### src/rtl/iq_freeze_fsm.sv
// iq_freeze_fsm
//   Controls when the IQ compensator may adapt its weights. The controller
//   waits for a run of signal-present cycles, lets the compensator adapt, and
//   freezes the weights once they have settled or the adapt window has run
//   out. Losing the signal while adapting returns to detection.
//
// Ports
//   clk            clock
//   RESETn         synchronous, active-low reset
//   enable         block enable (level); low forces IDLE and clears flags
//   restart        single-cycle request to re-acquire
//   Iy, Qy         signed 4-bit compensated IQ samples
//   Wr, Wj         signed 13-bit compensator weights
//   freeze_iqcomp  1 = compensator holds its weights (0 only in ADAPT)
//   fsm_state      IDLE=00, DETECT=01, ADAPT=10, FROZEN=11
//   settled        sticky, set on a settle-based freeze
//   timeout        sticky, set on a timeout-based freeze
//   start_det      one-cycle pulse in the first ADAPT cycle
module iq_freeze_fsm #(
  parameter int ENERGY_TH  = 8,
  parameter int ACT_CNT    = 16,
  parameter int SETTLE_TOL = 4,
  parameter int SETTLE_CNT = 64,
  parameter int TIMEOUT    = 4095,
  parameter int LOSS_CNT   = 32
) (
  input  logic               clk,
  input  logic               RESETn,
  input  logic               enable,
  input  logic               restart,
  input  logic signed [3:0]  Iy,
  input  logic signed [3:0]  Qy,
  input  logic signed [12:0] Wr,
  input  logic signed [12:0] Wj,
  output logic               freeze_iqcomp,
  output logic [1:0]         fsm_state,
  output logic               settled,
  output logic               timeout,
  output logic               start_det
);

  typedef enum logic [1:0] {
    IDLE   = 2'b00,
    DETECT = 2'b01,
    ADAPT  = 2'b10,
    FROZEN = 2'b11
  } state_t;

  localparam int ACT_W  = (ACT_CNT    > 1) ? $clog2(ACT_CNT)    : 1;
  localparam int SET_W  = (SETTLE_CNT > 1) ? $clog2(SETTLE_CNT) : 1;
  localparam int LOSS_W = (LOSS_CNT   > 1) ? $clog2(LOSS_CNT)   : 1;

  localparam logic [ACT_W-1:0]  ACT_TERM  = ACT_W'(ACT_CNT - 1);
  localparam logic [SET_W-1:0]  SET_TERM  = SET_W'(SETTLE_CNT - 1);
  localparam logic [LOSS_W-1:0] LOSS_TERM = LOSS_W'(LOSS_CNT - 1);
  localparam logic [15:0]       TO_TERM   = 16'(TIMEOUT - 1);
  localparam logic [7:0]        ETH       = 8'(ENERGY_TH);
  localparam logic [13:0]       TOL       = 14'(SETTLE_TOL);

  state_t             state_q;
  logic [ACT_W-1:0]   act_q,  act_d;
  logic [SET_W-1:0]   set_q,  set_d;
  logic [LOSS_W-1:0]  loss_q, loss_d;
  logic [15:0]        to_q,   to_d;
  logic [12:0]        wr_prev_q, wj_prev_q;
  logic               settled_q, timeout_q, start_det_q;

  // Signal energy: each square is at most 64, so the sum fits 8 bits unsigned.
  logic signed [7:0] iy_ext, qy_ext, iy_sq, qy_sq;
  logic [7:0]        energy;
  logic              present;

  assign iy_ext  = {{4{Iy[3]}}, Iy};
  assign qy_ext  = {{4{Qy[3]}}, Qy};
  assign iy_sq   = iy_ext * iy_ext;
  assign qy_sq   = qy_ext * qy_ext;
  assign energy  = iy_sq + qy_sq;
  assign present = (energy >= ETH);

  // Weight deltas in 14 bits so a full-range swing cannot overflow.
  logic [13:0] dwr, dwj, adwr, adwj;
  logic        stable;

  assign dwr    = {Wr[12], Wr} - {wr_prev_q[12], wr_prev_q};
  assign dwj    = {Wj[12], Wj} - {wj_prev_q[12], wj_prev_q};
  assign adwr   = dwr[13] ? (~dwr + 14'd1) : dwr;
  assign adwj   = dwj[13] ? (~dwj + 14'd1) : dwj;
  assign stable = (adwr <= TOL) && (adwj <= TOL);

  // Saturating increments; the FSM decides when to use or clear them.
  assign act_d  = (act_q  == ACT_TERM)  ? act_q  : act_q  + ACT_W'(1);
  assign set_d  = (set_q  == SET_TERM)  ? set_q  : set_q  + SET_W'(1);
  assign loss_d = (loss_q == LOSS_TERM) ? loss_q : loss_q + LOSS_W'(1);
  assign to_d   = (to_q   == TO_TERM)   ? to_q   : to_q   + 16'd1;

  always_ff @(posedge clk) begin
    start_det_q <= 1'b0;
    if (!RESETn) begin
      state_q   <= IDLE;
      act_q     <= '0;
      set_q     <= '0;
      loss_q    <= '0;
      to_q      <= '0;
      wr_prev_q <= '0;
      wj_prev_q <= '0;
      settled_q <= 1'b0;
      timeout_q <= 1'b0;
    end else begin
      wr_prev_q <= Wr;
      wj_prev_q <= Wj;
      if (!enable) begin
        state_q   <= IDLE;
        act_q     <= '0;
        set_q     <= '0;
        loss_q    <= '0;
        to_q      <= '0;
        settled_q <= 1'b0;
        timeout_q <= 1'b0;
      end else begin
        case (state_q)
          IDLE: begin
            act_q   <= '0;
            set_q   <= '0;
            loss_q  <= '0;
            to_q    <= '0;
            state_q <= DETECT;
          end
          DETECT: begin
            if (restart) begin
              act_q <= '0;
            end else if (present) begin
              if (act_q == ACT_TERM) begin
                state_q     <= ADAPT;
                start_det_q <= 1'b1;
                act_q       <= '0;
                set_q       <= '0;
                loss_q      <= '0;
                to_q        <= '0;
              end else begin
                act_q <= act_d;
              end
            end else begin
              act_q <= '0;
            end
          end
          ADAPT: begin
            // Exit priority: restart, then settle, timeout, loss.
            if (restart || (stable && set_q == SET_TERM) || (to_q == TO_TERM)
                || (!present && loss_q == LOSS_TERM)) begin
              act_q  <= '0;
              set_q  <= '0;
              loss_q <= '0;
              to_q   <= '0;
              if (restart) begin
                state_q <= DETECT;
              end else if (stable && set_q == SET_TERM) begin
                state_q   <= FROZEN;
                settled_q <= 1'b1;
              end else if (to_q == TO_TERM) begin
                state_q   <= FROZEN;
                timeout_q <= 1'b1;
              end else begin
                state_q <= DETECT;
              end
            end else begin
              set_q  <= stable  ? set_d  : '0;
              loss_q <= present ? '0     : loss_d;
              to_q   <= to_d;
            end
          end
          FROZEN: begin
            if (restart) begin
              state_q   <= DETECT;
              settled_q <= 1'b0;
              timeout_q <= 1'b0;
              act_q     <= '0;
            end
          end
          default: state_q <= IDLE;
        endcase
      end
    end
  end

  assign freeze_iqcomp = (state_q != ADAPT);
  assign fsm_state     = state_q;
  assign settled       = settled_q;
  assign timeout       = timeout_q;
  assign start_det     = start_det_q;

endmodule

### config.mk
export PLATFORM = asap7
export DESIGN_NAME = iq_freeze_fsm
export DESIGN_NICKNAME = d
export VERILOG_FILES = /design/src/rtl/iq_freeze_fsm.sv
export SDC_FILE = /design/constraint.sdc
export NUM_CORES = 1
export LEC_CHECK = 0
export BUFFER_PORTS_ARGS = -buffer_cell BUFx2_ASAP7_75t_R
export CAP_MARGIN = 10
export CORE_MARGIN = 0.75
export CORE_UTILIZATION = 60
export CORNER = WC
export CTS_BUF_LIST = BUFx8_ASAP7_75t_R
export CTS_CLUSTER_DIAMETER = 30
export DETAILED_ROUTE_END_ITERATION = 7
export PLACE_DENSITY = 0.81
export SLEW_MARGIN = 0
export SYNTH_ARGS = -nofsm -noshare
export SYNTH_HDL_FRONTEND = slang
export SYNTH_SLANG_ARGS = --single-unit
### constraint.sdc
# times in ps, capacitances in fF
create_clock -name clk -period 1270 [get_ports clk]
set_input_delay 0 -clock clk [delete_from_list [all_inputs] [get_ports clk]]
set_output_delay 0 -clock clk [all_outputs]
set_load 2 [all_outputs]
==> results of run 1 <==
## worst reg2reg max path: stages (launching register included)
cell      delay, ps
DFFHQNx1         99
NOR2x1           52
AOI221x1         67
AO221x1          79
AO21x1           54
AO21x1           41
MAJx2            42
INVx1            18
FAx1             35
XNOR2x2          55
NOR2x1           16
AO21x1           35
AO221x1          50
OR5x1            61
OR5x1            73
OR5x1            73
OR5x1            90
AO32x1          121
OA211x2         104
## cells in the final DEF (no fill, tap or decap), types with 10 or more instances in the layout
master / netlist / final
XOR2x2: 44 / 44
AO22x1: 11 / 11
MAJx2: 10 / 10
AND3x1: 40 / 40
OR3x1: 31 / 31
OR2x2: 26 / 26
OA21x2: 16 / 16
DFFHQNx1: 62 / 62
OR4x1: 20 / 20
AO21x1: 17 / 17
OAI21x1: 13 / 13
NOR2x1: 20 / 20
XNOR2x2: 29 / 29
AND2x2: 71 / 71
AOI21x1: 16 / 16
NAND2x1: 39 / 39
INVx1: 43 / 43
FAx1: 15 / 15
OR5x1: 11 / 11
BUFx2: 22 / 99
AND4x1: 20 / 20
OA211x2: 12 / 12
## power groups by stage
stage               Combinational (mW)  Clock, mW  Sequential, mW
floorplan                       0.0596          0          0.0490
global placement                0.0652          0          0.0493
detailed placement              0.0660          0          0.0494
CTS                             0.0684     0.0395          0.0479
global route                    0.0717     0.0411          0.0480
finish                          0.0684     0.0390          0.0479
## worst max-delay path by stage
stage / start / endpoint / slack, ps / depth (start not counted)
3_3_place_gp: Qy[0] / loss_q[3]$_SDFFE_PN0P_ / 100 / 21
6_report: wj_prev_q[1]$_SDFF_PN0_ / to_q[11]$_SDFFE_PN0P_ / 97 / 18
4_1_cts: wj_prev_q[2]$_SDFF_PN0_ / to_q[11]$_SDFFE_PN0P_ / 100 / 17
3_5_place_dp: Qy[0] / loss_q[3]$_SDFFE_PN0P_ / 81 / 21
2_1_floorplan: Qy[0] / to_q[15]$_SDFFE_PN0P_ / 171 / 21
5_1_grt: wj_prev_q[1]$_SDFF_PN0_ / to_q[11]$_SDFFE_PN0P_ / 58 / 18
## layout make-up
type,count,area [um2]
inverter,43,1.88
tap,84,2.45
fill,692,41.1
multi-input combinational,511,58.9
clock buffer,9,1.57
clock inverter,6,0.467
timing repair buffer,99,7.22
sequential,62,18.1
## through the flow
step	instances	hold WS (ps)	power, mW
after global placement	747	41.3	0.115
after detailed placement	747	41.2	0.115
after global routing	814	0.317	0.161
after CTS	814	0.342	0.156
final	814	2.25	0.155
after floorplan	645	9.63	0.109
## metal layers
| metal | up-vias | track usage, % | routed length, um |
|---|---|---|---|
| M4 | 34 | 2.65 | 90 |
| M5 | 0 | 2.13 | 26 |
| M3 | 236 | 19.9 | 691 |
| M6 | 0 | 0 | 0 |
| M1 | 2407 | - | - |
| M2 | 3216 | 22.4 | 561 |
| M7 | - | 0 | 0 |
## sequential cells by signal (all words and copies together) (netlist names)
name,cells
fsm_state,2
to_q,16
start_det,1
timeout,1
set_q,6
wr_prev_q,13
act_q,4
loss_q,5
wj_prev_q,13
settled,1
## logic make-up after synthesis
| group | count (synthesis) |
|---|---|
| AND/OR/NAND/NOR | 287 |
| AO/OA/AOI/OAI | 124 |
| XOR/XNOR | 75 |
| buffers and inverters | 72 |
| flip-flops | 62 |
| adder cells (fa/ha/maj) | 25 |
==> results.toml, run 1 <==
[worst_setup_path]
crit_family = "compound AO/OA/AOI/OAI gates"
rr_worst_depth = 18
path_cells = "NOR2x1 > AOI221x1 > AO221x1 > AO21x1 > AO21x1 > MAJx2 > INVx1 > FAx1 > XNOR2x2 > NOR2x1 > AO21x1 > AO221x1 > OR5x1 > OR5x1 > OR5x1 > OR5x1 > AO32x1 > OA211x2"
path_max_fanout = 21
reg2reg_from = "wj_prev_q[1]$_SDFF_PN0_"
setup.worst_path.end_class = "register"
r2r_setup_slack_ps = 97
worst_path_max_delay_cell = "AO32x1"
crit_buf_inv = 1
slowest_delay_ps = 120
path_class = "reg2reg"
cp-start-kind = "register"
worst_r2r_endpoint = "to_q[11]$_SDFFE_PN0P_"
path_common_cell = "OR5x1"
arrival_ps = 1241
required_ps = 1339

[final_layout]
fin_util_pct = 68.8
area_delta_synth_final_pct = 11.7
diodes = 0
final_area_um2 = 90.5
drive_gt1_share_pct = 45.6
nNetsFinal = 779

[grt]
grt_max_degree = 30
grt_overflow_total = 0
first_global_vias = 5505
grt_pass1_wl_um = 2300
grt_use_total_pct = 9.71

[detailed_routing]
wl_per_cell_um = 1.68
drtAntennaViolNets = 0
viasPerCell = 7.24
drt-total-wl_um = 1370
drt_iter0_drc = 134
drt-pass1-iter-count = 4
dr_total_vias = 5893
drc = 0

[sta]
setup_viol_count_final = 0
hold_viol = 0
slew_headroom_pct = 34.9
fmax_mhz = 853
timing.final.crit_share_pct = 92.4
fin_ws_ps = 97.1
period_needed_ps = 1173
grt_setup_unrepaired = "false"
final_max_slew_viol_count = 0
tightest_slew_ps = 208
finalClockSkew_ps = 4.31
fin_tns_setup_ps = 0

[clock_network]
cts.reportedPaths.clkPinSlew_ps = 23
clk_latency_ps = 76
numClockSinks = 62
cts_buffers = 9
hold_buffers = 52
cts_tree = "built"
cts_resized = 0
clk_path_buf_depth = 2
post-cts-setup-buffers = 0
root_buffer = "BUFx8"
htreeDepth = 3

[worst_hold_path]
min_to = "wr_prev_q[2]$_SDFF_PN0_"
worstHoldStart = "Wr[2]"
hold_path_depth = 3
hold_class = "in2reg"

[place]
postPlaceCellArea_um2 = 84.7
gp_congestion = 0.561
io_buffers = 43
hpwlAfterDp_um = 1020
dp_slack_ps = 81.0

[synth]
yosys.area.top_type_share_pct = 22.3
synth_top_area_cell = "DFFHQNx1"
async_flop_share_pct = 0
synth_comb_area_leader = "simple AND/OR/NAND/NOR gates"
synthAdderAreaFrac_pct = 5.39
synth_common_cells = "AND2x2, DFFHQNx1, XOR2x2"
synth_compound_area_share_pct = 19.5
synth.avg_cell_area_um2 = 0.126
syn_nets = 698
synth.area.top_cells = "DFFHQNx1, XOR2x2, AND2x2"
syn_area_um2 = 81.1
synthSimpleGateAreaFrac_pct = 32.8
synth_xor_area_share_pct = 14.9
synth_warnings = 1
synth_top_flop_cell = "DFFHQNx1"
synth-seq-cells = 62
synth_most_common_cell = "AND2x2"
ys_seq_area_share_pct = 22.3
synth.distinct_cells = 37
syn-instance-count = 645

[power]
leakagePower_nw = 992
internal_power_uw = 102
switchingPower_uw = 52.2
p_sw_share_pct = 33.6
powerDensity_nw_per_um2 = 1720
combPwrFrac_pct = 44.1
pwr-share-clk_pct = 25.1
pwr-share-seq_pct = 30.9
vdd.ir_drop.worst_uv = 791

[floorplanning]
rows = 42
die-width_um = 13.1
initial_core_util_pct = 61.6
ios = 44
die_h_um = 13.1
core_um2 = 132
dieArea_um2 = 172

[run]
maxCapViolCount = 0

[status]
run_status = "finished clean"
(Power assumes the default switching activity.)
==> run 2: changes to the inputs <==
--- a/config.mk
+++ b/config.mk
@@ -13,6 +13,7 @@
 export CTS_BUF_LIST = BUFx8_ASAP7_75t_R
 export CTS_CLUSTER_DIAMETER = 30
 export DETAILED_ROUTE_END_ITERATION = 7
+export HOLD_SLACK_MARGIN = 12.0
 export PLACE_DENSITY = 0.81
 export SLEW_MARGIN = 0
 export SYNTH_ARGS = -nofsm -noshare
==> results.toml, run 2 (same netlist as run 1, synthesis figures left out) <==
[grt]
grt_use_total_pct = 9.74
grt_overflow_total = 0
grt_max_degree = 30
first_global_vias = 5538
grt_pass1_wl_um = 2310

[clock_network]
htreeDepth = 3
numClockSinks = 62
clk_path_buf_depth = 2
cts_tree = "built"
root_buffer = "BUFx8"
clk_latency_ps = 76
cts.reportedPaths.clkPinSlew_ps = 22
cts_buffers = 9
cts_resized = 0

[final_layout]
drive_gt1_share_pct = 46.0
area_delta_synth_final_pct = 12.1
diodes = 0
largest_register = "to_q"
layout_common_cells = "BUFx2, AND2x2, DFFHQNx1, XOR2x2, INVx1"
final_area_um2 = 90.9
nNetsFinal = 784
reg.largest.list = "to_q: 16 flops, wj_prev_q: 13 flops, wr_prev_q: 13 flops"
final_common_cell = "BUFx2"
largest_reg_flops = 16

[power]
switchingPower_uw = 52.2
p_sw_share_pct = 33.5
leakagePower_nw = 997
combPwrFrac_pct = 44.1
vdd.ir_drop.worst_uv = 792
pwr-share-seq_pct = 30.8
powerDensity_nw_per_um2 = 1710
pwr-share-clk_pct = 25.0
internal_power_uw = 102

[floorplanning]
die_h_um = 13.1
initial_core_util_pct = 61.6
core_um2 = 132
rows = 42
die-width_um = 13.1
dieArea_um2 = 172
ios = 44

[detailed_routing]
viasPerCell = 7.22
drt-pass1-iter-count = 3
drt_iter0_drc = 106
drtAntennaViolNets = 0
drc = 0
wl_per_cell_um = 1.67
drt-total-wl_um = 1370
dr_total_vias = 5911

[worst_setup_path]
setup.worst_path.end_class = "register"
path_class = "reg2reg"
required_ps = 1338
cp-start-kind = "register"
rr_worst_depth = 18
arrival_ps = 1240
path_max_fanout = 21

[sta]
fin_ws_ps = 98.1
setup_viol_count_final = 0
final_max_slew_viol_count = 0
fin_tns_setup_ps = 0
period_needed_ps = 1172
timing.final.crit_share_pct = 92.3
fmax_mhz = 853
grt_setup_unrepaired = "false"
finalClockSkew_ps = 4.39
hold_viol = 0
tightest_slew_ps = 206
slew_headroom_pct = 35.6

[place]
postPlaceCellArea_um2 = 84.7
hpwlAfterDp_um = 1020
io_buffers = 43
dp_slack_ps = 81.0
gp_congestion = 0.561

[status]
run_status = "finished clean"

[worst_hold_path]
hold_class = "in2reg"
hold_path_depth = 4

[run]
maxCapViolCount = 0
run 2: metal layers:
metal | wire length, um | global-route usage, % | share of wire [%] | vias to the layer above
M6 | 0 | 0 | 0 | 0
M4 | 92 | 2.65 | 6.7 | 32
M5 | 26 | 2.15 | 1.9 | 0
M3 | 687 | 19.8 | 50 | 239
M1 | - | - | - | 2418
M2 | 564 | 22.6 | 41 | 3222
M7 | 0 | 0 | 0 | -
run 2: area by class of cell:
class | instances | area (um2)
fillers | 690 | 40.8
multi-input cells | 511 | 58.9
inverters | 43 | 1.88
clock inverters | 6 | 0.467
flip-flops and latches | 62 | 18.1
well taps | 84 | 2.45
repair buffers | 104 | 7.58
clock buffers | 9 | 1.57
run 2: repair_timing:
action,in CTS,in global routing
hold endpoints to repair,34,0
setup endpoints to repair,0,0
hold buffers,57,0
setup buffers,0,0
run 2: power by group through the flow:
stage               combinational (mW)  clock, mW  sequential [mW]
CTS                             0.0686     0.0395           0.0479
finish                          0.0687     0.0390           0.0479
global route                    0.0719     0.0411           0.0480
global placement                0.0652          0           0.0493
floorplan                       0.0596          0           0.0490
detailed placement              0.0660          0           0.0494
run 2: critical path, cell delays in order, from the launching register on:
cell      delay (ps)
DFFHQNx1         100
NOR2x1            52
AOI221x1          67
AO221x1           79
AO21x1            54
AO21x1            41
MAJx2             42
INVx1             18
FAx1              35
XNOR2x2           55
NOR2x1            16
AO21x1            34
AO221x1           50
OR5x1             61
OR5x1             73
OR5x1             73
OR5x1             90
AO32x1           120
OA211x2          102
run 2: metrics by stage:
| stage | power, mW | utilization, % | hold slack (ps) | cells |
|---|---|---|---|---|
| 5_1_grt | 0.161 | 69.0 | 14.0 | 819 |
| 3_5_place_dp | 0.115 | 64.3 | 41.2 | 747 |
| 3_3_place_gp | 0.115 | 64.3 | 41.3 | 747 |
| 6_report | 0.156 | 69.0 | 16.0 | 819 |
| 4_1_cts | 0.156 | 69.0 | 13.2 | 819 |
| 2_1_floorplan | 0.109 | - | 9.63 | 645 |
run 2: path summary, 6_finish.rpt:
| path | start | to | slack, ps |
|---|---|---|---|
| setup / recovery | wj_prev_q[1]$_SDFF_PN0_ | to_q[11]$_SDFFE_PN0P_ | 98 |
| hold / removal | Wj[4] | wj_prev_q[4]$_SDFF_PN0_ | 16 |
| setup reg to reg | wj_prev_q[1]$_SDFF_PN0_ | to_q[11]$_SDFFE_PN0P_ | 98 |
| hold reg to reg | set_q[4]$_SDFFE_PN0P_ | set_q[4]$_SDFFE_PN0P_ | 98 |
